This run uses the ASAP7 PDK with modified .lib files. The gates' delay, capacitance and power values were changed, so the results differ from those of the original ASAP7. The other PDK files (.lef, .gds, wire RC) are unchanged.

===== src/rtl/uart_pkg.sv =====
// rtl/uart_pkg.sv - shared UART types and helpers
package uart_pkg;

  typedef enum logic [1:0] {
    PAR_NONE = 2'd0,
    PAR_EVEN = 2'd1,
    PAR_ODD  = 2'd2
  } parity_e;

  typedef enum logic [2:0] {
    ST_IDLE,
    ST_START,
    ST_DATA,
    ST_PARITY,
    ST_STOP,
    ST_WAIT_HIGH
  } rx_state_e;

  function automatic int clks_per_bit(input int freq, input int baud);
    return freq / baud;
  endfunction

endpackage


===== src/rtl/uart_bit_timer.sv =====
// rtl/uart_bit_timer.sv - bit-period counter with mid-bit and end-of-bit ticks
module uart_bit_timer #(
  parameter int CLKS_PER_BIT = 434,
  parameter int CW           = $clog2(CLKS_PER_BIT)
) (
  input  logic clk,
  input  logic rst_n,
  input  logic clear_i,
  output logic half_tick_o,
  output logic full_tick_o
);

  localparam logic [CW-1:0] HALF_CNT = CW'(CLKS_PER_BIT / 2 - 1);
  localparam logic [CW-1:0] FULL_CNT = CW'(CLKS_PER_BIT - 1);

  logic [CW-1:0] cnt_q, cnt_d;

  // Restarts at the bit boundary so the count never exceeds one bit period.
  always_comb begin
    cnt_d = cnt_q + 1'b1;
    if (clear_i || cnt_q == FULL_CNT) begin
      cnt_d = '0;
    end
  end

  always_ff @(posedge clk or negedge rst_n) begin
    if (!rst_n) begin
      cnt_q <= '0;
    end else begin
      cnt_q <= cnt_d;
    end
  end

  assign half_tick_o = (cnt_q == HALF_CNT);
  assign full_tick_o = (cnt_q == FULL_CNT);

endmodule


===== src/rtl/uart_rx_core.sv =====
// rtl/uart_rx_core.sv - parametrised UART receiver with valid/ready output
// Mid-bit sampling, glitch rejection on the start bit, parity/framing/overrun flags.
module uart_rx_core
  import uart_pkg::*;
#(
  parameter int CLOCK_FREQ  = 50000000,
  parameter int BAUD_RATE   = 115200,
  parameter int DATA_BITS   = 8,
  parameter int PARITY      = 0,
  parameter int STOP_BITS   = 1,
  parameter int SYNC_STAGES = 2
) (
  input  logic                 clk,
  input  logic                 rst_n,
  input  logic                 uart_rx,
  output logic [DATA_BITS-1:0] rx_data,
  output logic                 rx_valid,
  input  logic                 rx_ready,
  output logic                 parity_err,
  output logic                 frame_err,
  output logic                 overrun,
  output logic                 busy
);

  localparam int CLKS_PER_BIT = clks_per_bit(CLOCK_FREQ, BAUD_RATE);
  localparam int IW = $clog2(DATA_BITS + 1);
  localparam parity_e PAR_MODE = (PARITY == 1) ? PAR_EVEN :
                                 (PARITY == 2) ? PAR_ODD  : PAR_NONE;

  if (DATA_BITS < 5 || DATA_BITS > 9) begin : g_bad_data_bits
    $error("uart_rx_core: DATA_BITS must be within 5..9");
  end
  if (STOP_BITS < 1 || STOP_BITS > 2) begin : g_bad_stop_bits
    $error("uart_rx_core: STOP_BITS must be 1 or 2");
  end
  if (CLKS_PER_BIT < 8) begin : g_bad_clks_per_bit
    $error("uart_rx_core: CLKS_PER_BIT must be at least 8");
  end
  if (SYNC_STAGES < 2) begin : g_bad_sync_stages
    $error("uart_rx_core: SYNC_STAGES must be at least 2");
  end

  logic [SYNC_STAGES-1:0] sync_q;
  logic                   rx_prev_q;
  logic                   rx_s;
  logic                   fall;

  rx_state_e              state_q, state_d;
  logic [IW-1:0]          bit_idx_q, bit_idx_d;
  logic [DATA_BITS-1:0]   shift_q, shift_d;
  logic                   perr_q, perr_d;
  logic                   ferr_q, ferr_d;
  logic                   done_q, done_d;

  logic [DATA_BITS-1:0]   rx_data_q, rx_data_d;
  logic                   rx_valid_q, rx_valid_d;
  logic                   rx_perr_q, rx_perr_d;
  logic                   rx_ferr_q, rx_ferr_d;
  logic                   overrun_q, overrun_d;

  logic                   tmr_clear;
  logic                   half_tick;
  logic                   full_tick;
  logic                   exp_par;
  logic                   accept;

  assign rx_s    = sync_q[SYNC_STAGES-1];
  assign fall    = rx_prev_q & ~rx_s;
  assign exp_par = (^shift_q) ^ (PAR_MODE == PAR_ODD);
  assign accept  = rx_valid_q & rx_ready;

  uart_bit_timer #(
    .CLKS_PER_BIT(CLKS_PER_BIT)
  ) u_bit_timer (
    .clk        (clk),
    .rst_n      (rst_n),
    .clear_i    (tmr_clear),
    .half_tick_o(half_tick),
    .full_tick_o(full_tick)
  );

  always_ff @(posedge clk or negedge rst_n) begin
    if (!rst_n) begin
      sync_q    <= '1;
      rx_prev_q <= 1'b1;
    end else begin
      sync_q    <= {sync_q[SYNC_STAGES-2:0], uart_rx};
      rx_prev_q <= rx_s;
    end
  end

  always_comb begin
    state_d   = state_q;
    bit_idx_d = bit_idx_q;
    shift_d   = shift_q;
    perr_d    = perr_q;
    ferr_d    = ferr_q;
    done_d    = 1'b0;
    tmr_clear = 1'b0;
    case (state_q)
      ST_IDLE: begin
        tmr_clear = 1'b1;
        if (fall) begin
          state_d = ST_START;
        end
      end
      ST_START: begin
        if (half_tick) begin
          tmr_clear = 1'b1;
          if (rx_s) begin
            state_d = ST_IDLE;
          end else begin
            state_d   = ST_DATA;
            bit_idx_d = '0;
            perr_d    = 1'b0;
            ferr_d    = 1'b0;
          end
        end
      end
      ST_DATA: begin
        // Right shift puts the first (LSB) bit at position 0 after DATA_BITS samples.
        if (full_tick) begin
          shift_d = {rx_s, shift_q[DATA_BITS-1:1]};
          if (bit_idx_q == IW'(DATA_BITS - 1)) begin
            bit_idx_d = '0;
            state_d   = (PAR_MODE == PAR_NONE) ? ST_STOP : ST_PARITY;
          end else begin
            bit_idx_d = bit_idx_q + 1'b1;
          end
        end
      end
      ST_PARITY: begin
        if (full_tick) begin
          perr_d  = (rx_s != exp_par);
          state_d = ST_STOP;
        end
      end
      ST_STOP: begin
        if (full_tick) begin
          if (!rx_s) begin
            ferr_d = 1'b1;
          end
          if (bit_idx_q == IW'(STOP_BITS - 1)) begin
            done_d    = 1'b1;
            bit_idx_d = '0;
            state_d   = rx_s ? ST_IDLE : ST_WAIT_HIGH;
          end else begin
            bit_idx_d = bit_idx_q + 1'b1;
          end
        end
      end
      ST_WAIT_HIGH: begin
        tmr_clear = 1'b1;
        if (rx_s) begin
          state_d = ST_IDLE;
        end
      end
      default: begin
        state_d   = ST_IDLE;
        tmr_clear = 1'b1;
      end
    endcase
  end

  // A completing frame may load in the same cycle the held word is accepted.
  always_comb begin
    rx_data_d  = rx_data_q;
    rx_valid_d = rx_valid_q;
    rx_perr_d  = rx_perr_q;
    rx_ferr_d  = rx_ferr_q;
    overrun_d  = overrun_q;
    if (accept) begin
      rx_valid_d = 1'b0;
      overrun_d  = 1'b0;
    end
    if (done_q) begin
      if (!rx_valid_q || accept) begin
        rx_data_d  = shift_q;
        rx_perr_d  = perr_q;
        rx_ferr_d  = ferr_q;
        rx_valid_d = 1'b1;
      end else begin
        overrun_d = 1'b1;
      end
    end
  end

  always_ff @(posedge clk or negedge rst_n) begin
    if (!rst_n) begin
      state_q    <= ST_IDLE;
      bit_idx_q  <= '0;
      shift_q    <= '0;
      perr_q     <= 1'b0;
      ferr_q     <= 1'b0;
      done_q     <= 1'b0;
      rx_data_q  <= '0;
      rx_valid_q <= 1'b0;
      rx_perr_q  <= 1'b0;
      rx_ferr_q  <= 1'b0;
      overrun_q  <= 1'b0;
    end else begin
      state_q    <= state_d;
      bit_idx_q  <= bit_idx_d;
      shift_q    <= shift_d;
      perr_q     <= perr_d;
      ferr_q     <= ferr_d;
      done_q     <= done_d;
      rx_data_q  <= rx_data_d;
      rx_valid_q <= rx_valid_d;
      rx_perr_q  <= rx_perr_d;
      rx_ferr_q  <= rx_ferr_d;
      overrun_q  <= overrun_d;
    end
  end

  assign rx_data    = rx_data_q;
  assign rx_valid   = rx_valid_q;
  assign parity_err = rx_perr_q;
  assign frame_err  = rx_ferr_q;
  assign overrun    = overrun_q;
  assign busy       = (state_q != ST_IDLE);

endmodule


===== config.mk =====
export PLATFORM = asap7
export DESIGN_NAME = uart_rx_core
export DESIGN_NICKNAME = d
export VERILOG_FILES = /design/src/rtl/uart_pkg.sv /design/src/rtl/uart_bit_timer.sv /design/src/rtl/uart_rx_core.sv
export SDC_FILE = /design/constraint.sdc
export NUM_CORES = 1
export LEC_CHECK = 0
export BC_NLDM_LIB_FILES = /design/modified/asap7sc7p5t_AO_RVT_FF_nldm_211120.lib /design/modified/asap7sc7p5t_INVBUF_RVT_FF_nldm_220122.lib /design/modified/asap7sc7p5t_OA_RVT_FF_nldm_211120.lib /design/modified/asap7sc7p5t_SIMPLE_RVT_FF_nldm_211120.lib /design/modified/asap7sc7p5t_SEQ_RVT_FF_nldm_220123.lib
export BUFFER_PORTS_ARGS = -buffer_cell BUFx2_ASAP7_75t_R
export CORE_UTILIZATION = 55
export CORNER = BC
export CTS_CLUSTER_SIZE = 30
export DETAILED_ROUTE_END_ITERATION = 10
export HOLD_SLACK_MARGIN = 2.0
export PLACE_DENSITY = 0.75
export SYNTH_ARGS = -nofsm -noshare
export SYNTH_HDL_FRONTEND = slang
export SYNTH_SLANG_ARGS = --single-unit

===== constraint.sdc =====
# times in ps, capacitances in fF
create_clock -name clk -period 600 [get_ports clk]
set_input_delay 90 -clock clk [delete_from_list [all_inputs] [get_ports clk]]
set_output_delay 90 -clock clk [all_outputs]
set_load 2 [all_outputs]

===== asap7_excerpts/config.mk =====
# Some lines of asap7/config.mk
# A value set with ?= is a default, which the design's own settings replace.
export DONT_USE_CELLS          = *x1p*_ASAP7* *xp*_ASAP7*
export DONT_USE_CELLS          += SDF* ICG*
export MIN_ROUTING_LAYER       ?= M2
export MIN_CLK_ROUTING_LAYER   ?= M4
export MAX_ROUTING_LAYER       ?= M7

===== asap7_excerpts/tech.lef =====
# Some lines of asap7/lef/asap7_tech_1x_201209.lef
LAYER M2
  TYPE ROUTING ;
  DIRECTION HORIZONTAL ;
  WIDTH 0.018 ;
  PITCH 0.045 0.036 ;
END M2
LAYER M3
  TYPE ROUTING ;
  DIRECTION VERTICAL ;
  PITCH 0.036 ;
  WIDTH 0.018 ;
END M3
LAYER M4
  TYPE ROUTING ;
  DIRECTION HORIZONTAL ;
  PITCH 0.048 ;
  WIDTH 0.024 ;
END M4
LAYER M5
  TYPE ROUTING ;
  DIRECTION VERTICAL ;
  PITCH 0.048 ;
  WIDTH 0.024 ;
END M5
LAYER M6
  TYPE ROUTING ;
  DIRECTION HORIZONTAL ;
  PITCH 0.064 ;
  WIDTH 0.032 ;
END M6
LAYER M7
  TYPE ROUTING ;
  DIRECTION VERTICAL ;
  PITCH 0.064 ;
  WIDTH 0.032 ;
  TYPE ROUTING ;
  DIRECTION VERTICAL ;
END M7
# Some lines of asap7/lef/asap7sc7p5t_28_R_1x_220121a.lef
SITE asap7sc7p5t
  CLASS CORE ;
  SIZE 0.054 BY 0.270 ;
END asap7sc7p5t

===== asap7_excerpts/setRC.tcl =====
# Some lines of asap7/setRC.tcl
# kohm/um and fF/um, for estimates until the routed wires are extracted.
set_layer_rc -layer M2 -resistance 4.62311E-02 -capacitance 1.84542E-01
set_layer_rc -layer M3 -resistance 3.63251E-02 -capacitance 1.53955E-01
set_layer_rc -layer M4 -resistance 2.03083E-02 -capacitance 1.89434E-01
set_layer_rc -layer M5 -resistance 1.93005E-02 -capacitance 1.71593E-01
set_layer_rc -layer M6 -resistance 1.18619E-02 -capacitance 1.76146E-01
set_layer_rc -layer M7 -resistance 1.25311E-02 -capacitance 1.47030E-01
set_wire_rc -signal -resistance 3.23151E-02 -capacitance 1.73323E-01
set_wire_rc -clock -resistance 5.13971E-02 -capacitance 1.44549E-01

===== asap7_excerpts/modified/cells.lib =====
/* modified .lib (not the original values) */
/* Excerpt of the modified library that the flow read. Cells: for some kinds of gate, the type with
   the most instances after synthesis (run 1). It also covers part of the worst setup path after
   synthesis (run 1). Delay tables are given for some arcs of that path, cut to the rows and columns
   near its slews and loads. The other tables are samples, cut to their first index points. All
   files have the units and conditions of the first. Everything else is left out. */
/* /design/modified/asap7sc7p5t_AO_RVT_FF_nldm_211120.lib (modified) */
library (asap7sc7p5t_AO_RVT_FF_nldm_211120) {
  delay_model : table_lookup;
  capacitive_load_unit (1,ff);
  leakage_power_unit : "1pW";
  time_unit : "1ps";
  voltage_unit : "1V";
  input_threshold_pct_fall : 50;
  input_threshold_pct_rise : 50;
  nom_voltage : 0.77;
  output_threshold_pct_fall : 50;
  output_threshold_pct_rise : 50;
  slew_lower_threshold_pct_fall : 10;
  slew_lower_threshold_pct_rise : 10;
  slew_upper_threshold_pct_fall : 90;
  slew_upper_threshold_pct_rise : 90;
  lu_table_template (delay_template_7x7_x1) {
    variable_1 : input_net_transition;
    variable_2 : total_output_net_capacitance;
  }
  cell (AOI21x1_ASAP7_75t_R) {
    area : 0.11664;
    leakage_power () {
      value : 105.03;
    }
    pin (Y) {
      direction : output;
      function : "(!A1 * !B) + (!A2 * !B)";
      max_capacitance : 23.04;
      timing () {
        related_pin : "A2";
        timing_sense : negative_unate;
        timing_type : combinational;
        cell_rise (delay_template_7x7_x1) {
          index_1 ("20, 40");
          index_2 ("0.72, 1.44, 2.88");
          values ( \
            "13.9715, 16.8499, 22.127", \
            "17.4067, 20.8938, 27.0343" \
          );
        }
      }
    }
    pin (A1) {
      direction : input;
      capacitance : 1.45055;
      rise_capacitance : 1.43124;
      fall_capacitance : 1.45055;
    }
    pin (A2) {
      direction : input;
      capacitance : 1.27503;
      rise_capacitance : 1.27394;
      fall_capacitance : 1.27503;
    }
    pin (B) {
      direction : input;
      capacitance : 1.4527;
      rise_capacitance : 1.4527;
      fall_capacitance : 1.44978;
    }
  }
}
/* /design/modified/asap7sc7p5t_INVBUF_RVT_FF_nldm_220122.lib (modified) */
library (asap7sc7p5t_INVBUF_RVT_FF_nldm_211120) {
  lu_table_template (delay_template_7x7_x1) {
    variable_1 : input_net_transition;
    variable_2 : total_output_net_capacitance;
  }
  cell (BUFx2_ASAP7_75t_R) {
    area : 0.0729;
    leakage_power () {
      value : 108.723;
    }
    pin (Y) {
      direction : output;
      function : "A";
      max_capacitance : 92.16;
      timing () {
        related_pin : "A";
        timing_sense : positive_unate;
        timing_type : combinational;
        cell_rise (delay_template_7x7_x1) {
          index_1 ("5, 10, 20");
          index_2 ("1.44, 2.88, 5.76");
          values ( \
            "18.2229, 21.507, 27.3306", \
            "20.4125, 23.6883, 29.5154", \
            "24.2929, 27.5483, 33.3606" \
          );
        }
      }
    }
    pin (A) {
      direction : input;
      capacitance : 0.628976;
      rise_capacitance : 0.628976;
      fall_capacitance : 0.62861;
    }
  }
  cell (INVx1_ASAP7_75t_R) {
    area : 0.04374;
    leakage_power () {
      value : 44.0319;
    }
    pin (Y) {
      direction : output;
      function : "!A";
      max_capacitance : 46.08;
      timing () {
        related_pin : "A";
        timing_sense : negative_unate;
        timing_type : combinational;
        cell_rise (delay_template_7x7_x1) {
          index_1 ("5, 10");
          index_2 ("0.72, 1.44");
          values ( \
            "5.50842, 7.60293", \
            "7.07598, 9.38648" \
          );
        }
      }
    }
    pin (A) {
      direction : input;
      capacitance : 0.779436;
      rise_capacitance : 0.779393;
      fall_capacitance : 0.779436;
    }
  }
}
/* /design/modified/asap7sc7p5t_OA_RVT_FF_nldm_211120.lib (modified) */
library (asap7sc7p5t_OA_RVT_FF_nldm_211120) {
  lu_table_template (delay_template_7x7_x1) {
    variable_1 : input_net_transition;
    variable_2 : total_output_net_capacitance;
  }
  power_lut_template (power_template_7x7_x1) {
    variable_1 : input_transition_time;
    variable_2 : total_output_net_capacitance;
  }
  cell (OA21x2_ASAP7_75t_R) {
    area : 0.10206;
    leakage_power () {
      value : 114.841;
    }
    pin (Y) {
      direction : output;
      function : "(A1 * B) + (A2 * B)";
      max_capacitance : 92.16;
      timing () {
        related_pin : "A2";
        timing_sense : positive_unate;
        timing_type : combinational;
        cell_fall (delay_template_7x7_x1) {
          index_1 ("20, 40, 80");
          index_2 ("1.44, 2.88");
          values ( \
            "28.9514, 32.2777", \
            "35.3305, 38.7954", \
            "44.539, 48.1758" \
          );
        }
      }
      internal_power () {
        related_pin : "B";
        when : "(!A1 * A2)";
        rise_power (power_template_7x7_x1) {
          index_1 ("5, 10, 20");
          index_2 ("1.44, 2.88, 5.76");
          values ( \
            "0.201201, 0.210512, 0.220888", \
            "0.195734, 0.204427, 0.215354", \
            "0.191327, 0.197547, 0.201379" \
          );
        }
      }
    }
    pin (A1) {
      direction : input;
      capacitance : 0.531787;
      rise_capacitance : 0.524703;
      fall_capacitance : 0.531787;
    }
    pin (A2) {
      direction : input;
      capacitance : 0.557701;
      rise_capacitance : 0.557701;
      fall_capacitance : 0.557642;
    }
    pin (B) {
      direction : input;
      capacitance : 0.547236;
      rise_capacitance : 0.547236;
      fall_capacitance : 0.541157;
    }
  }
}
/* /design/modified/asap7sc7p5t_SIMPLE_RVT_FF_nldm_211120.lib (modified) */
library (asap7sc7p5t_SIMPLE_RVT_FF_nldm_250407) {
  lu_table_template (delay_template_7x7) {
    variable_1 : input_net_transition;
    variable_2 : total_output_net_capacitance;
  }
  power_lut_template (power_template_7x7) {
    variable_1 : input_transition_time;
    variable_2 : total_output_net_capacitance;
  }
  cell (AND2x2_ASAP7_75t_R) {
    area : 0.08748;
    cell_leakage_power : 100.528;
    leakage_power () {
      value : 100.528;
    }
    pin (Y) {
      direction : output;
      function : "(A * B)";
      max_capacitance : 92.16;
      timing () {
        related_pin : "A";
        timing_sense : positive_unate;
        timing_type : combinational;
        cell_rise (delay_template_7x7) {
          index_1 ("5, 10");
          index_2 ("1.44, 2.88");
          values ( \
            "15.3928, 18.0285", \
            "16.4202, 19.0534" \
          );
        }
      }
    }
    pin (A) {
      direction : input;
      capacitance : 0.497664;
      rise_capacitance : 0.497664;
      fall_capacitance : 0.487728;
    }
    pin (B) {
      direction : input;
      capacitance : 0.50777;
      rise_capacitance : 0.507002;
      fall_capacitance : 0.50777;
    }
  }
  cell (NAND2x1_ASAP7_75t_R) {
    area : 0.08748;
    cell_leakage_power : 86.1669;
    leakage_power () {
      value : 86.1669;
    }
    pin (Y) {
      direction : output;
      function : "(!A) + (!B)";
      max_capacitance : 46.08;
      timing () {
        related_pin : "A";
        timing_sense : negative_unate;
        timing_type : combinational;
        cell_rise (delay_template_7x7) {
          index_1 ("5, 10, 20");
          index_2 ("0.72, 1.44, 2.88");
          values ( \
            "11.5549, 14.5382, 20.3375", \
            "13.997, 16.9982, 22.8369", \
            "18.3185, 21.8894, 27.9584" \
          );
        }
      }
      internal_power () {
        related_pin : "B";
        rise_power (power_template_7x7) {
          index_1 ("5, 10");
          index_2 ("0.72, 1.44, 2.88");
          values ( \
            "0.295251, 0.322805, 0.348016", \
            "0.269286, 0.293192, 0.320998" \
          );
        }
      }
    }
    pin (A) {
      direction : input;
      capacitance : 1.00345;
      rise_capacitance : 1.00345;
      fall_capacitance : 0.972138;
    }
    pin (B) {
      direction : input;
      capacitance : 1.00491;
      rise_capacitance : 1.00341;
      fall_capacitance : 1.00491;
    }
  }
  cell (NOR2x1_ASAP7_75t_R) {
    area : 0.08748;
    cell_leakage_power : 46.3316;
    leakage_power () {
      value : 46.3316;
    }
    pin (Y) {
      direction : output;
      function : "(!A * !B)";
      max_capacitance : 46.08;
      timing () {
        related_pin : "A";
        timing_sense : negative_unate;
        timing_type : combinational;
        cell_rise (delay_template_7x7) {
          index_1 ("5, 10");
          index_2 ("0.72, 1.44, 2.88");
          values ( \
            "9.54156, 12.1981, 17.3939", \
            "11.2554, 13.9967, 19.2186" \
          );
        }
      }
    }
    pin (A) {
      direction : input;
      capacitance : 1.11123;
      rise_capacitance : 1.07381;
      fall_capacitance : 1.11123;
    }
    pin (B) {
      direction : input;
      capacitance : 1.12627;
      rise_capacitance : 1.12627;
      fall_capacitance : 1.12427;
    }
  }
  cell (OR2x2_ASAP7_75t_R) {
    area : 0.08748;
    pin (Y) {
      direction : output;
      function : "(A) + (B)";
      max_capacitance : 92.16;
      timing () {
        related_pin : "B";
        timing_sense : positive_unate;
        timing_type : combinational;
        cell_fall (delay_template_7x7) {
          index_1 ("20, 40, 80");
          index_2 ("1.44, 2.88");
          values ( \
            "35.8887, 40.1062", \
            "43.8655, 48.2369", \
            "54.8775, 59.4686" \
          );
        }
      }
    }
    pin (A) {
      direction : input;
      capacitance : 0.631531;
      rise_capacitance : 0.617662;
      fall_capacitance : 0.631531;
    }
    pin (B) {
      direction : input;
      capacitance : 0.629246;
      rise_capacitance : 0.629246;
      fall_capacitance : 0.628618;
    }
  }
  cell (OR3x1_ASAP7_75t_R) {
    area : 0.08748;
    cell_leakage_power : 81.5435;
    leakage_power () {
      value : 81.5435;
    }
    pin (Y) {
      direction : output;
      function : "(A) + (B) + (C)";
      max_capacitance : 46.08;
      timing () {
        related_pin : "C";
        timing_sense : positive_unate;
        timing_type : combinational;
        cell_fall (delay_template_7x7) {
          index_1 ("10, 20, 40");
          index_2 ("0.72, 1.44");
          values ( \
            "35.6942, 40.1336", \
            "38.6399, 43.0588", \
            "43.0533, 47.6181" \
          );
        }
      }
    }
    pin (A) {
      direction : input;
      capacitance : 0.719065;
      rise_capacitance : 0.719065;
      fall_capacitance : 0.717714;
    }
    pin (B) {
      direction : input;
      capacitance : 0.674506;
      rise_capacitance : 0.661606;
      fall_capacitance : 0.674506;
    }
    pin (C) {
      direction : input;
      capacitance : 0.710895;
      rise_capacitance : 0.696479;
      fall_capacitance : 0.710895;
    }
  }
  cell (TIEHIx1_ASAP7_75t_R) {
    area : 0.04374;
    cell_leakage_power : 1.47889;
    leakage_power () {
      value : 1.47889;
    }
    pin (H) {
      direction : output;
      function : "1";
    }
  }
  cell (XNOR2x2_ASAP7_75t_R) {
    area : 0.16038;
    cell_leakage_power : 211.48;
    leakage_power () {
      value : 211.48;
    }
    pin (Y) {
      direction : output;
      function : "(A * B) + (!A * !B)";
      max_capacitance : 92.16;
      timing () {
        related_pin : "A";
        timing_sense : non_unate;
        timing_type : combinational;
        cell_rise (delay_template_7x7) {
          index_1 ("5, 10, 20");
          index_2 ("1.44, 2.88, 5.76");
          values ( \
            "21.5647, 23.9228, 28.1564", \
            "22.7663, 25.13, 29.3594", \
            "24.8694, 27.2301, 31.4704" \
          );
        }
      }
    }
    pin (A) {
      direction : input;
      capacitance : 1.2554;
      rise_capacitance : 1.24796;
      fall_capacitance : 1.2554;
    }
    pin (B) {
      direction : input;
      capacitance : 1.17663;
      rise_capacitance : 1.17663;
      fall_capacitance : 1.06513;
    }
  }
}
/* /design/modified/asap7sc7p5t_SEQ_RVT_FF_nldm_220123.lib (modified) */
library (asap7sc7p5t_SEQ_RVT_FF_nldm_220123) {
  lu_table_template (delay_template_7x7) {
    variable_1 : input_net_transition;
    variable_2 : total_output_net_capacitance;
  }
  power_lut_template (passive_power_template_7x1) {
    variable_1 : input_transition_time;
  }
  cell (DFFASRHQNx1_ASAP7_75t_R) {
    area : 0.37908;
    leakage_power () {
      value : 265.033;
    }
    pin (QN) {
      direction : output;
      function : "IQN";
      max_capacitance : 46.08;
      timing () {
        related_pin : "CLK";
        timing_sense : non_unate;
        timing_type : rising_edge;
        cell_fall (delay_template_7x7) {
          index_1 ("5, 10, 20");
          index_2 ("1.44, 2.88, 5.76");
          values ( \
            "68.3448, 79.0187, 95.2989", \
            "70.9427, 81.6177, 97.8931", \
            "75.6679, 86.3575, 102.634" \
          );
        }
      }
    }
    pin (CLK) {
      direction : input;
      capacitance : 0.639003;
      rise_capacitance : 0.639003;
      fall_capacitance : 0.638757;
      internal_power () {
        when : "(!D * !RESETN * !SETN * !QN)";
        rise_power (passive_power_template_7x1) {
          index_1 ("5, 10");
          values ( \
            "0.36126, 0.356033" \
          );
        }
      }
    }
    pin (D) {
      direction : input;
      capacitance : 0.791755;
      rise_capacitance : 0.791755;
      fall_capacitance : 0.788049;
    }
    pin (RESETN) {
      direction : input;
      capacitance : 1.01969;
      rise_capacitance : 1.01969;
      fall_capacitance : 1.01638;
    }
    pin (SETN) {
      direction : input;
      capacitance : 1.47886;
      rise_capacitance : 1.47588;
      fall_capacitance : 1.47886;
    }
    ff (IQN,IQNN) {
      clear : "!SETN";
      clocked_on : "CLK";
      next_state : "!D";
      preset : "!RESETN";
    }
  }
}

The following results are with the modified .lib, not the original.
## After elaboration in Yosys (flattened, before gate mapping)

Cells that the tools add are included.

- Register bits: 42
- Word-level logic and storage cells: 92
- Output and inout bits: 13

- Mux-type cells: 37
- Equality and inequality tests: 19
- Add/subtract/negate cells: 2
- Bitwise operators: 3
- Reductions and logical operators: 17

Operator list:

| operator | count |
|---|---|
| 3-bit two-way mux | 9 |
| 4-bit two-way mux | 6 |
| 2-bit inequality test, second input constant | 10 |
| 3-bit one-hot mux with 6 select lines | 1 |
| 1-bit two-way mux | 15 |
| 4-bit one-hot mux with 3 select lines | 1 |
| 5-bit AND reduction | 2 |
| 9-bit by 1-bit adder with 9-bit output, second input constant | 1 |
| 9-bit by 8-bit equality test with 1-bit output, second input constant | 1 |
| 9-bit equality test, second input constant | 1 |
| 9-bit two-way mux | 1 |
| 8-bit AND reduction | 1 |
| 8-bit parity | 1 |
| 3-bit by 2-bit equality test with 1-bit output, second input constant | 2 |
| 3-bit equality test, second input constant | 2 |
| 1-bit one-hot mux with 2 select lines | 3 |
| 3-bit nonzero test | 2 |
| 4-bit by 1-bit adder with 4-bit output, second input constant | 1 |
| 4-bit by 3-bit equality test with 1-bit output, second input constant | 1 |
| 4-bit logical NOT | 1 |
| 2-bit AND reduction | 2 |
| 4-bit AND reduction | 1 |
| 2-bit nonzero test | 2 |
| 3-bit by 1-bit equality test with 1-bit output, second input constant | 1 |
| 8 further kinds | 10 |

## Longest topological paths before layout

Gate-level depths: netlist (run 1).

- Depth in word-level cells: 5
- Depth in mapped cells: 9
- Mapped depth without buffers: 6

## Cells and area by module

Synthesis (run 1) repeated with hierarchy kept, for this count alone.

- Cell total of the unflattened synthesis: 219
- Area, all modules: 32.499 sq um

Modules (own cells, without submodules):

| module | sequential area each (sq um) | instances | area each (sq um) | cells each |
|---|---|---|---|---|
| uart_rx_core | 12.510 | 1 | 25.632 | 172 |
| uart_bit_timer | 3.412 | 1 | 6.867 | 47 |

## Least setup slack after synthesis (run 1)

OpenSTA, ideal clock, no wires.

- Path type: flip-flop to flip-flop
- From: reg u_bit_timer.cnt_q[0]
- To: reg bit_idx_q[2]
- Arrival time: 374.0 ps
- Setup time: 26.7 ps
- Cell stages (with the launch flop): 7
- Data required time: 573.3 ps
- Slack: 199.4 ps
- Buffers on the path: 0
- Period minus slack after synthesis: 400.6 ps
- Cell sequence: DFFASRHQNx1 > OR2x2 > OR5x1 > OA21x2 > OR4x2 > OR3x1 > AOI21x1

- Longest elaborated chain between the ends: 3
- Elaborated cells between the ends (all ways): 6
- Those cells by class: 5 x eq/ne; 1 x reduce/logical

Ends and longest elaborated chain:

| item | RTL line | text |
|---|---|---|
| from (decl) | uart_bit_timer.sv:16 | `logic [CW-1:0] cnt_q, cnt_d;` |
| from (signal assigned) | uart_bit_timer.sv:30 | `cnt_q <= cnt_d;` |
| 9-bit equality test / 9-bit by 8-bit equality test with 1-bit output (equally long branches) | uart_bit_timer.sv:35, uart_bit_timer.sv:34 |  |
| 2-bit inequality test (no source line) | n/a |  |
| 5-bit AND reduction (no source line) * | n/a |  |
| to (signal assigned) | uart_rx_core.sv:203 | `bit_idx_q <= bit_idx_d;` |
| to (decl) | uart_rx_core.sv:49 | `logic [IW-1:0] bit_idx_q, bit_idx_d;` |

Mark *: on every way between the ends. The rest lies on a longest branch, timed or not.
A chain may end at the register's enable or synchronous reset.

## Final worst setup path (run 1)

Same ends and word-level chain as after synthesis.

## Use of the excerpt's cells after synthesis (run 1)

Instances and area:

| cell type | count | total area (sq um) |
|---|---|---|
| DFFASRHQNx1 | 42 | 15.921 |
| INVx1 | 29 | 1.268 |
| NAND2x1 | 21 | 1.837 |
| OA21x2 | 19 | 1.939 |
| AND2x2 | 15 | 1.312 |
| AOI21x1 | 13 | 1.516 |
| OR3x1 | 8 | 0.700 |
| BUFx2 | 8 | 0.583 |
| XNOR2x2 | 7 | 1.123 |
| NOR2x1 | 6 | 0.525 |
| OR2x2 | 6 | 0.525 |
| TIEHIx1 | 1 | 0.044 |
| types not in the excerpt (18) | 51 | 5.642 |
| all cells | 226 | 32.936 |

## Cell delays on the worst setup path before layout (run 1)

OpenSTA, ideal clock, no wires.

- Path type: flip-flop to flip-flop
- Clock arrival at the launching flip-flop: 0.0 ps

Arcs:

| cell type | arc | transitions | input slew (ps) | load (fF) | arc delay (ps) | arrival at the output (ps) |
|---|---|---|---|---|---|---|
| DFFASRHQNx1 | CLK -> QN | rise -> fall | 0.0 | 5.57 | 91.6 | 91.6 |
| OR2x2 | B -> Y | fall -> fall | 66.9 | 0.62 | 48.7 | 140.3 |
| OR5x1 | E -> Y | fall -> fall | 13.9 | 2.83 | 71.0 | 211.3 |
| OA21x2 | A2 -> Y | fall -> fall | 39.8 | 2.43 | 37.6 | 249.0 |
| OR4x2 | B -> Y | fall -> fall | 15.7 | 4.15 | 65.1 | 314.1 |
| OR3x1 | C -> Y | fall -> fall | 34.8 | 1.28 | 45.4 | 359.5 |
| AOI21x1 | A2 -> Y | fall -> rise | 21.3 | 0.79 | 14.5 | 374.0 |

- Arrival time: 374.0 ps
- Data required time: 573.3 ps
- Slack: 199.4 ps

The following results are with the modified .lib, not the original.
==> impl_metrics.ini, run 1 <==
[detailed_routing]
postRouteWirelength_um = 497
wl_per_cell_um = 1.47
avgViaCountPerCell = 6.22
drt_first_iter_violations = 19
drcViolationCount = 0
vias = 2095
drtPass1Iterations = 2
final_antenna_net_count = 0

[clock_tree]
clk_latency_ps = 63
cts_root_buffer = BUFx2
cts.path.max_buffers = 2
cts_tree = built
path_clk_slew_ps = 50
numCtsBuffers = 5
htreeDepth = 2
postCtsHoldBufs = 0
post-cts-setup-buffers = 0
postCtsResizedCells = 0
clock-sinks = 42

[placed_design]
hpwl_um = 360
portBuffers = 16
gp_congestion = 0.552
numPlacedInstances = 329

[synth]
yosys_warnings = 1
async_reset_ff_share_pct = 100
synth_cells = 226
ys_types = 30
synth_area_sq_um = 32.9
syn_avg_cell_area_sq_um = 0.146
synth_ff_type = DFFASRHQNx1
ys_seq_area_share_pct = 48.3
ys_ff_latch = 42

[timing]
relSlewSlack_pct = 27.6
fin_setup_tns_ps = 0
drv_slew = 0
fin_crit_sh_pct = 71.6
hold_viol = 0
fmax_mhz = 2330
setup_violations = 0
tightestPinTransition_ps = 232
fin_crit_ps = 430
rsz0062_at_grt = no
fin_skew_ps = 7.22

[floorplanning]
die_x_um = 9.74
rows = 28
core-area_sq_um = 58.0
initial_core_util_pct = 56.8
dieHeight_um = 9.74
io-pin-count = 17
die_area_sq_um = 94.8

[final_layout]
drive_gt1_share_pct = 28.5
area_delta_synth_final_pct = 13.6
stdcell_count = 337
final_core_util_pct = 64.5
nets = 284
n_antenna_cell = 0

[critical_path]
cp_slowest_cell = DFFASRHQNx1
reg2reg_slack_ps = 170
crit_type = reg -> reg
critPathArrivalTime_ps = 470
cp-start-kind = register
path_max_fanout = 7
end_kind = register
required_ps = 640
crit_path_max_incr_delay_ps = 113
path_cells = OR2x2, OR5x1, OA21x2, OR4x2, OR3x1, AOI21x1

[hold_path]
hold_path.class = in -> reg

[status]
status = finished, final reports clean

[grt]
grt_pass1_vias = 1898
grt_use_total_pct = 6.80
grt_pass1_wl_um = 857
gr-total-overflow = 0
grt_max_degree = 43

[pwr]
powerDensity_nw_per_um2 = 8510
vdd_drop_max_mv = 2.13
power.leakage_uw = 0.0221

[flow_run]
drv_cap = 0
[worst paths after layout]
| kind | start | to | cells after the start |
|---|---|---|---|
| min in group asynchronous | rst_n | rx_data[6]$_DFFE_PN0P_ | 1 |
| worst max register to register | u_bit_timer.cnt_q[0]$_DFF_PN0_ | bit_idx_q[2]$_DFFE_PN0P_ | 6 |
| worst min-delay path | uart_rx | sync_q[0]$_DFF_PN1_ | 1 |
| worst min register to register | sync_q[0]$_DFF_PN1_ | sync_q[1]$_DFF_PN1_ | 1 |
| max in group asynchronous | rst_n | sync_q[1]$_DFF_PN1_ | 1 |
| worst max-delay path | u_bit_timer.cnt_q[0]$_DFF_PN0_ | bit_idx_q[2]$_DFFE_PN0P_ | 6 |
[flip-flops by register name, indices dropped and copies added, names as in the netlist]
signal             flops
rx_valid               1
shift_q                8
u_bit_timer.cnt_q      9
ferr_q                 1
frame_err              1
rx_data                8
rx_prev_q              1
perr_q                 1
bit_idx_q              4
done_q                 1
sync_q                 2
state_q                3
overrun                1
parity_err             1
[layer usage]
layer | vias to the layer above | wire [um] | track usage [%]
M1 | 813 | - | -
M3 | 78 | 254 | 12.9
M6 | 0 | 0 | 0
M4 | 17 | 33 | 2.02
M5 | 0 | 14 | 2.11
M7 | - | 0 | 0
M2 | 1187 | 194 | 16.3
[synthesized netlist by cell type (2+ instances only)]
cell / count / share of area (%)
OA211x2: 2 / 0.71
OAI22x1: 3 / 1.3
AO32x1: 2 / 0.71
OR2x2: 6 / 1.6
AO221x1: 2 / 0.89
XOR2x2: 4 / 1.9
NOR2x1: 6 / 1.6
DFFASRHQNx1: 42 / 48
NAND2x1: 21 / 5.6
AND5x1: 2 / 0.71
AOI21x1: 13 / 4.6
OA21x2: 19 / 5.9
BUFx2: 8 / 1.8
OR5x1: 2 / 0.71
AND3x1: 15 / 4.0
OR3x1: 8 / 2.1
XNOR2x2: 7 / 3.4
BUFx3: 2 / 0.53
OR4x1: 2 / 0.62
AND2x2: 15 / 4.0
INVx1: 29 / 3.9
AO21x1: 7 / 1.9
OAI21x1: 2 / 0.71
[worst max-delay path: cells and delay by family (launching register included)]
kind	cells	cell delay, ps
AOI/OAI and AO/OA	2	54
DFF	1	113
and+or+nand+nor	4	238
[power breakdown]
group | internal (uW) | total [uW] | switching (uW)
clock network | 18.3 | 61.0 | 42.7
registers | 89.4 | 112 | 23.1
logic | 71.1 | 145 | 73.9
[per-stage QoR]
stage / setup slack [ps] / hold WS [ps] / instance area [sq um] / total power (uW)
2_1_floorplan: 199 / 46.4 / 34.7 / 249
3_3_place_gp: 192 / 51.9 / 36.8 / 258
3_5_place_dp: 187 / 52.3 / 36.8 / 258
4_1_cts: 172 / 10.3 / 37.4 / 319
5_1_grt: 161 / 6.47 / 37.4 / 331
6_report: 170 / 12.4 / 37.4 / 318
[final cells by class]
type	instances	area [sq um]
clock buffer	6	0.481
clock inverter	2	0.160
fill	315	20.6
inverter	29	1.27
multi-input combinational	144	14.9
sequential	42	15.9
tap	56	1.63
tie	42	1.84
timing repair buffer	16	1.17
[cell usage in the layout, fill, tap and decap left out, types with 2 or more instances in the layout]
cell type	n
AND3x1	15
OAI22x1	3
AND2x2	15
OA211x2	2
INVx1	29
AO21x1	7
BUFx2	21
XNOR2x2	7
OR3x1	8
AO32x1	2
XOR2x2	4
OA21x2	19
NOR2x1	6
AO221x1	2
AND5x1	2
OR5x1	2
AOI21x1	13
DFFASRHQNx1	42
OR4x1	2
OAI21x1	2
NAND2x1	21
TIEHIx1	42
OR2x2	6
[cells by family after synthesis]
logic type	share of synthesized area, %
AOI/OAI and AO/OA	17.2
and+or+nand+nor	22.8
DFF	48.3
xor gates and xnor gates	5.36
other	0.133
buffers and inverters	6.15
Power figures use the tool's default switching activity.
==> run 2: changes to the inputs <==
==> constraint.sdc (replaced) <==
# times in ps, capacitances in fF
create_clock -name clk -period 401 [get_ports clk]
set_input_delay 60.15 -clock clk [delete_from_list [all_inputs] [get_ports clk]]
set_output_delay 60.15 -clock clk [all_outputs]
set_load 2 [all_outputs]
The following results are with the modified .lib, not the original.
==> impl_metrics.ini, run 2 (same netlist as run 1, synthesis figures left out) <==
[floorplanning]
initial_core_util_pct = 56.8
die_area_sq_um = 94.8
io-pin-count = 17
die_x_um = 9.74
core-area_sq_um = 58.0
rows = 28
dieHeight_um = 9.74

[detailed_routing]
final_antenna_net_count = 0
wl_per_cell_um = 1.43
drcViolationCount = 0
drt_first_iter_violations = 55
postRouteWirelength_um = 505
vias = 2148
drtPass1Iterations = 3
avgViaCountPerCell = 6.10

[critical_path]
cp-start-kind = register
cp_slowest_cell = DFFASRHQNx1
crit_type = reg -> reg
critPathArrivalTime_ps = 426
worstReg2RegStart = u_bit_timer.cnt_q[1]$_DFF_PN0_
path_max_fanout = 5
reg2reg_slack_ps = 13
path_cells = NAND2x1, OR5x1, OA21x2, OR4x2, OR3x1, AOI21x1
cp.depth = 6
required_ps = 439
rr_endpoint = bit_idx_q[2]$_DFFE_PN0P_
end_kind = register
r2r_cells = 6
path_delay_family = simple AND/OR/NAND/NOR gates
critPathBufInv = 0
crit_path_max_incr_delay_ps = 101

[timing]
fmax_mhz = 2580
rsz0062_at_grt = no
setup_violations = 0
hold_viol = 0
fin_ws_ps = 13.3
fin_skew_ps = 8.14
fin_setup_tns_ps = 0
fin_crit_ps = 388
tightestPinTransition_ps = 122
fin_crit_sh_pct = 96.7
drv_slew = 0
relSlewSlack_pct = 61.9

[final_layout]
n_antenna_cell = 0
largest_register_ff_count = 9
layout_common_cells = DFFASRHQNx1 (42), TIEHIx1 (42), INVx1 (29)
final_cell_area_sq_um = 38.7
fillers = 321
regMostFlops = u_bit_timer.cnt_q
nets = 299
drive_gt1_share_pct = 32.1
area_delta_synth_final_pct = 17.6

[placed_design]
gp_congestion = 0.552
pre_cts_slack_ps = 15.0
postPlaceCellArea_sq_um = 37.6
portBuffers = 16
hpwl_um = 376

[clock_tree]
clock-sinks = 42
path_clk_slew_ps = 50
numCtsBuffers = 5
cts.path.max_buffers = 2
postCtsResizedCells = 0
cts_root_buffer = BUFx2
cts_tree = built
htreeDepth = 2
clk_latency_ps = 64

[grt]
grt_max_degree = 24
grt_pass1_vias = 1927
grt_pass1_wl_um = 860
gr-total-overflow = 0
grt_use_total_pct = 6.81

[flow_run]
drv_cap = 0

[pwr]
vdd_drop_max_mv = 3.83
p_total_uw = 496
power.leakage_uw = 0.0238
powerDensity_nw_per_um2 = 12800

[status]
status = finished, final reports clean

[hold_path]
hold_path.class = in -> async
==> run 2: timing repair <==
action	4_1_cts	5_1_grt
setup buffers	1	0
hold buffers	4	0
endpoints found under the hold margin	19	0
endpoints found under the setup margin	1	0
==> run 2: worst register-to-register path, stage by stage (launching register included) <==
cell and delay (ps):
DFFASRHQNx1 101, NAND2x1 25, OR5x1 75, OA21x2 33, OR4x2 67, OR3x1 47
AOI21x1 15
==> run 2: final cells by class <==
type	count	area [sq um]	share of cell area (%)
Tap cell	56	1.63	4.22
Timing Repair Buffer	31	2.42	6.25
Multi-Input combinational cell	144	14.9	38.6
Clock inverter	1	0.117	0.301
Sequential cell	42	15.9	41.1
Inverter	29	1.27	3.28
Clock buffer	7	0.583	1.51
Tie cell	42	1.84	4.74
==> run 2: worst max path at each step <==
stage	startpoint	to	slack, ps
after detailed placement	u_bit_timer.cnt_q[0]$_DFF_PN0_	bit_idx_q[2]$_DFFE_PN0P_	15
after floorplan	u_bit_timer.cnt_q[0]$_DFF_PN0_	bit_idx_q[2]$_DFFE_PN0P_	0.4
after global routing	u_bit_timer.cnt_q[1]$_DFF_PN0_	bit_idx_q[2]$_DFFE_PN0P_	6
after global placement	u_bit_timer.cnt_q[0]$_DFF_PN0_	bit_idx_q[2]$_DFFE_PN0P_	17
final	u_bit_timer.cnt_q[1]$_DFF_PN0_	bit_idx_q[2]$_DFFE_PN0P_	13
after CTS	u_bit_timer.cnt_q[1]$_DFF_PN0_	bit_idx_q[2]$_DFFE_PN0P_	15
==> run 2: where the power goes <==
part           internal, uW  switching (uW)  leakage [uW]
registers               134            15.5       0.00602
clock network          32.4            63.8      0.000608
logic                   118             133        0.0172
total                   284             212        0.0238
==> run 2: metal layers <==
metal,part of all wire (%),wire length [um],GRT usage (%),up-vias
M6,0,0,0,0
M1,-,-,-,843
M4,7.5,38,2.11,17
M3,52,261,13.4,87
M7,0,0,0,-
M5,2.6,13,1.98,0
M2,38,192,15.7,1201
==> run 2: per-stage QoR <==
stage | util, % | hold WS [ps] | cells
after floorplan | - | 16.6 | 267
after global placement | 64.9 | 52.2 | 339
after detailed placement | 64.9 | 52.8 | 339
after CTS | 66.8 | 7.78 | 352
after global routing | 66.8 | 5.76 | 352
final | 66.8 | 6.57 | 352
==> run 3: changes to the inputs <==
--- a/config.mk
+++ b/config.mk
@@ -7,12 +7,15 @@
 export LEC_CHECK = 0
 export BC_NLDM_LIB_FILES = /design/modified/asap7sc7p5t_AO_RVT_FF_nldm_211120.lib /design/modified/asap7sc7p5t_INVBUF_RVT_FF_nldm_220122.lib /design/modified/asap7sc7p5t_OA_RVT_FF_nldm_211120.lib /design/modified/asap7sc7p5t_SIMPLE_RVT_FF_nldm_211120.lib /design/modified/asap7sc7p5t_SEQ_RVT_FF_nldm_220123.lib
 export BUFFER_PORTS_ARGS = -buffer_cell BUFx2_ASAP7_75t_R
-export CORE_UTILIZATION = 55
+export CELL_PAD_IN_SITES_DETAIL_PLACEMENT = 1
+export CELL_PAD_IN_SITES_GLOBAL_PLACEMENT = 2
+export CORE_UTILIZATION = 41
 export CORNER = BC
+export CTS_CLUSTER_DIAMETER = 15
 export CTS_CLUSTER_SIZE = 30
 export DETAILED_ROUTE_END_ITERATION = 10
 export HOLD_SLACK_MARGIN = 2.0
-export PLACE_DENSITY = 0.75
+export PLACE_DENSITY_LB_ADDON = 0.1
 export SYNTH_ARGS = -nofsm -noshare
 export SYNTH_HDL_FRONTEND = slang
 export SYNTH_SLANG_ARGS = --single-unit
The following results are with the modified .lib, not the original.
==> impl_metrics.ini, run 3 (same netlist as run 1, synthesis figures left out) <==
[detailed_routing]
drt_first_iter_violations = 41
drcViolationCount = 0
wl_per_cell_um = 1.57
final_antenna_net_count = 0
drtPass1Iterations = 3
avgViaCountPerCell = 5.87
postRouteWirelength_um = 566
vias = 2120

[timing]
drv_slew = 0
fin_crit_ps = 393
relSlewSlack_pct = 58.7
rsz0062_at_grt = no
tightestPinTransition_ps = 132
hold_viol = 0
setup_violations = 0
fin_skew_ps = 7.67
fin_crit_sh_pct = 98.0
fin_setup_tns_ps = 0
fmax_mhz = 2550

[floorplanning]
core-area_sq_um = 77.0
rows = 32
die_area_sq_um = 120
dieHeight_um = 11.0
io-pin-count = 17
initial_core_util_pct = 42.8
die_x_um = 11.0

[critical_path]
critPathArrivalTime_ps = 432
worstReg2RegStart = u_bit_timer.cnt_q[0]$_DFF_PN0_
r2r_cells = 6
cp-start-kind = register
path_max_fanout = 5
end_kind = register
required_ps = 441
rr_endpoint = bit_idx_q[2]$_DFFE_PN0P_
reg2reg_slack_ps = 8
crit_type = reg -> reg

[hold_path]
hold_path.class = in -> async

[pwr]
powerDensity_nw_per_um2 = 13100
vdd_drop_max_mv = 3.13
power.leakage_uw = 0.0243

[final_layout]
final_core_util_pct = 50.9
nets = 300
n_antenna_cell = 0
largest_register_ff_count = 9
regMostFlops = u_bit_timer.cnt_q
area_delta_synth_final_pct = 19.1
layout_common_cells = DFFASRHQNx1 (42), TIEHIx1 (42), INVx1 (29)
drive_gt1_share_pct = 32.3

[clock_tree]
htreeDepth = 2
cts_tree = built
numCtsBuffers = 5
clk_latency_ps = 64
clock-sinks = 42
cts_root_buffer = BUFx2
post-cts-setup-buffers = 0
cts.path.max_buffers = 2
path_clk_slew_ps = 51

[grt]
gr-total-overflow = 0
grt_pass1_wl_um = 977
grt_pass1_vias = 2125
grt_max_degree = 24
grt_use_total_pct = 6.19

[status]
status = finished, final reports clean

[placed_design]
hpwl_um = 426
gp_congestion = 0.533
portBuffers = 16

[flow_run]
drv_cap = 0
-- run 3: layer usage --
metal  vias to the layer above  GRT usage (%)  wire length [um]
M2                        1219           14.2               245
M3                          44           12.4               286
M4                          12           1.93                22
M6                           0              0                 0
M5                           0           1.66                12
M7                           -              0                 0
M1                         845              -                 -
-- run 3: metrics by stage --
step                      hold WS (ps)  instance area [sq um]  std cells  setup WS (ps)  total power [uW]
after floorplan                   16.6                   34.7        267          0.361               373
after global placement            52.5                   38.1        349           30.4               403
after detailed placement          52.6                   38.1        349           26.0               405
after CTS                         8.83                   39.2        361           9.02               519
after global routing              6.48                   39.2        361           1.37               536
final                             9.20                   39.2        361           8.08               515
-- run 3: how the worst max path moves through the flow --
stage	cells after the start	end	startpoint	slack, ps
6_report	6	bit_idx_q[2]$_DFFE_PN0P_	u_bit_timer.cnt_q[0]$_DFF_PN0_	8
3_5_place_dp	6	bit_idx_q[2]$_DFFE_PN0P_	u_bit_timer.cnt_q[0]$_DFF_PN0_	26
5_1_grt	6	bit_idx_q[2]$_DFFE_PN0P_	u_bit_timer.cnt_q[0]$_DFF_PN0_	1
3_3_place_gp	6	bit_idx_q[2]$_DFFE_PN0P_	u_bit_timer.cnt_q[0]$_DFF_PN0_	30
4_1_cts	6	bit_idx_q[2]$_DFFE_PN0P_	u_bit_timer.cnt_q[0]$_DFF_PN0_	9
2_1_floorplan	6	bit_idx_q[2]$_DFFE_PN0P_	u_bit_timer.cnt_q[0]$_DFF_PN0_	0.4
-- run 3: layout make-up --
class                      instances  area [sq um]
multi-input combinational        144          14.9
clock buffer                       7         0.787
sequential                        42          15.9
tie                               42          1.84
inverter                          29          1.27
clock inverter                     1        0.0875
tap                               64          1.87
timing repair buffer              32          2.51
fill                             529          37.8
-- run 3: timing repair --
action / CTS / global route
hold buffers: 4 / 0
endpoints found under the hold margin: 22 / 0
resized for setup: 0 / 0
-- run 3: where the power goes --
group          switching [uW]  internal, uW
clock network            64.9          48.5
logic                     134           117
registers                16.4           134
-- run 3: worst max-delay path, cell delays in order (launching register included) --
cell and delay [ps]:
DFFASRHQNx1 86, OR2x2 39, OR5x1 72, OA21x2 39, OR4x2 68, OR3x1 47
AOI21x1 15
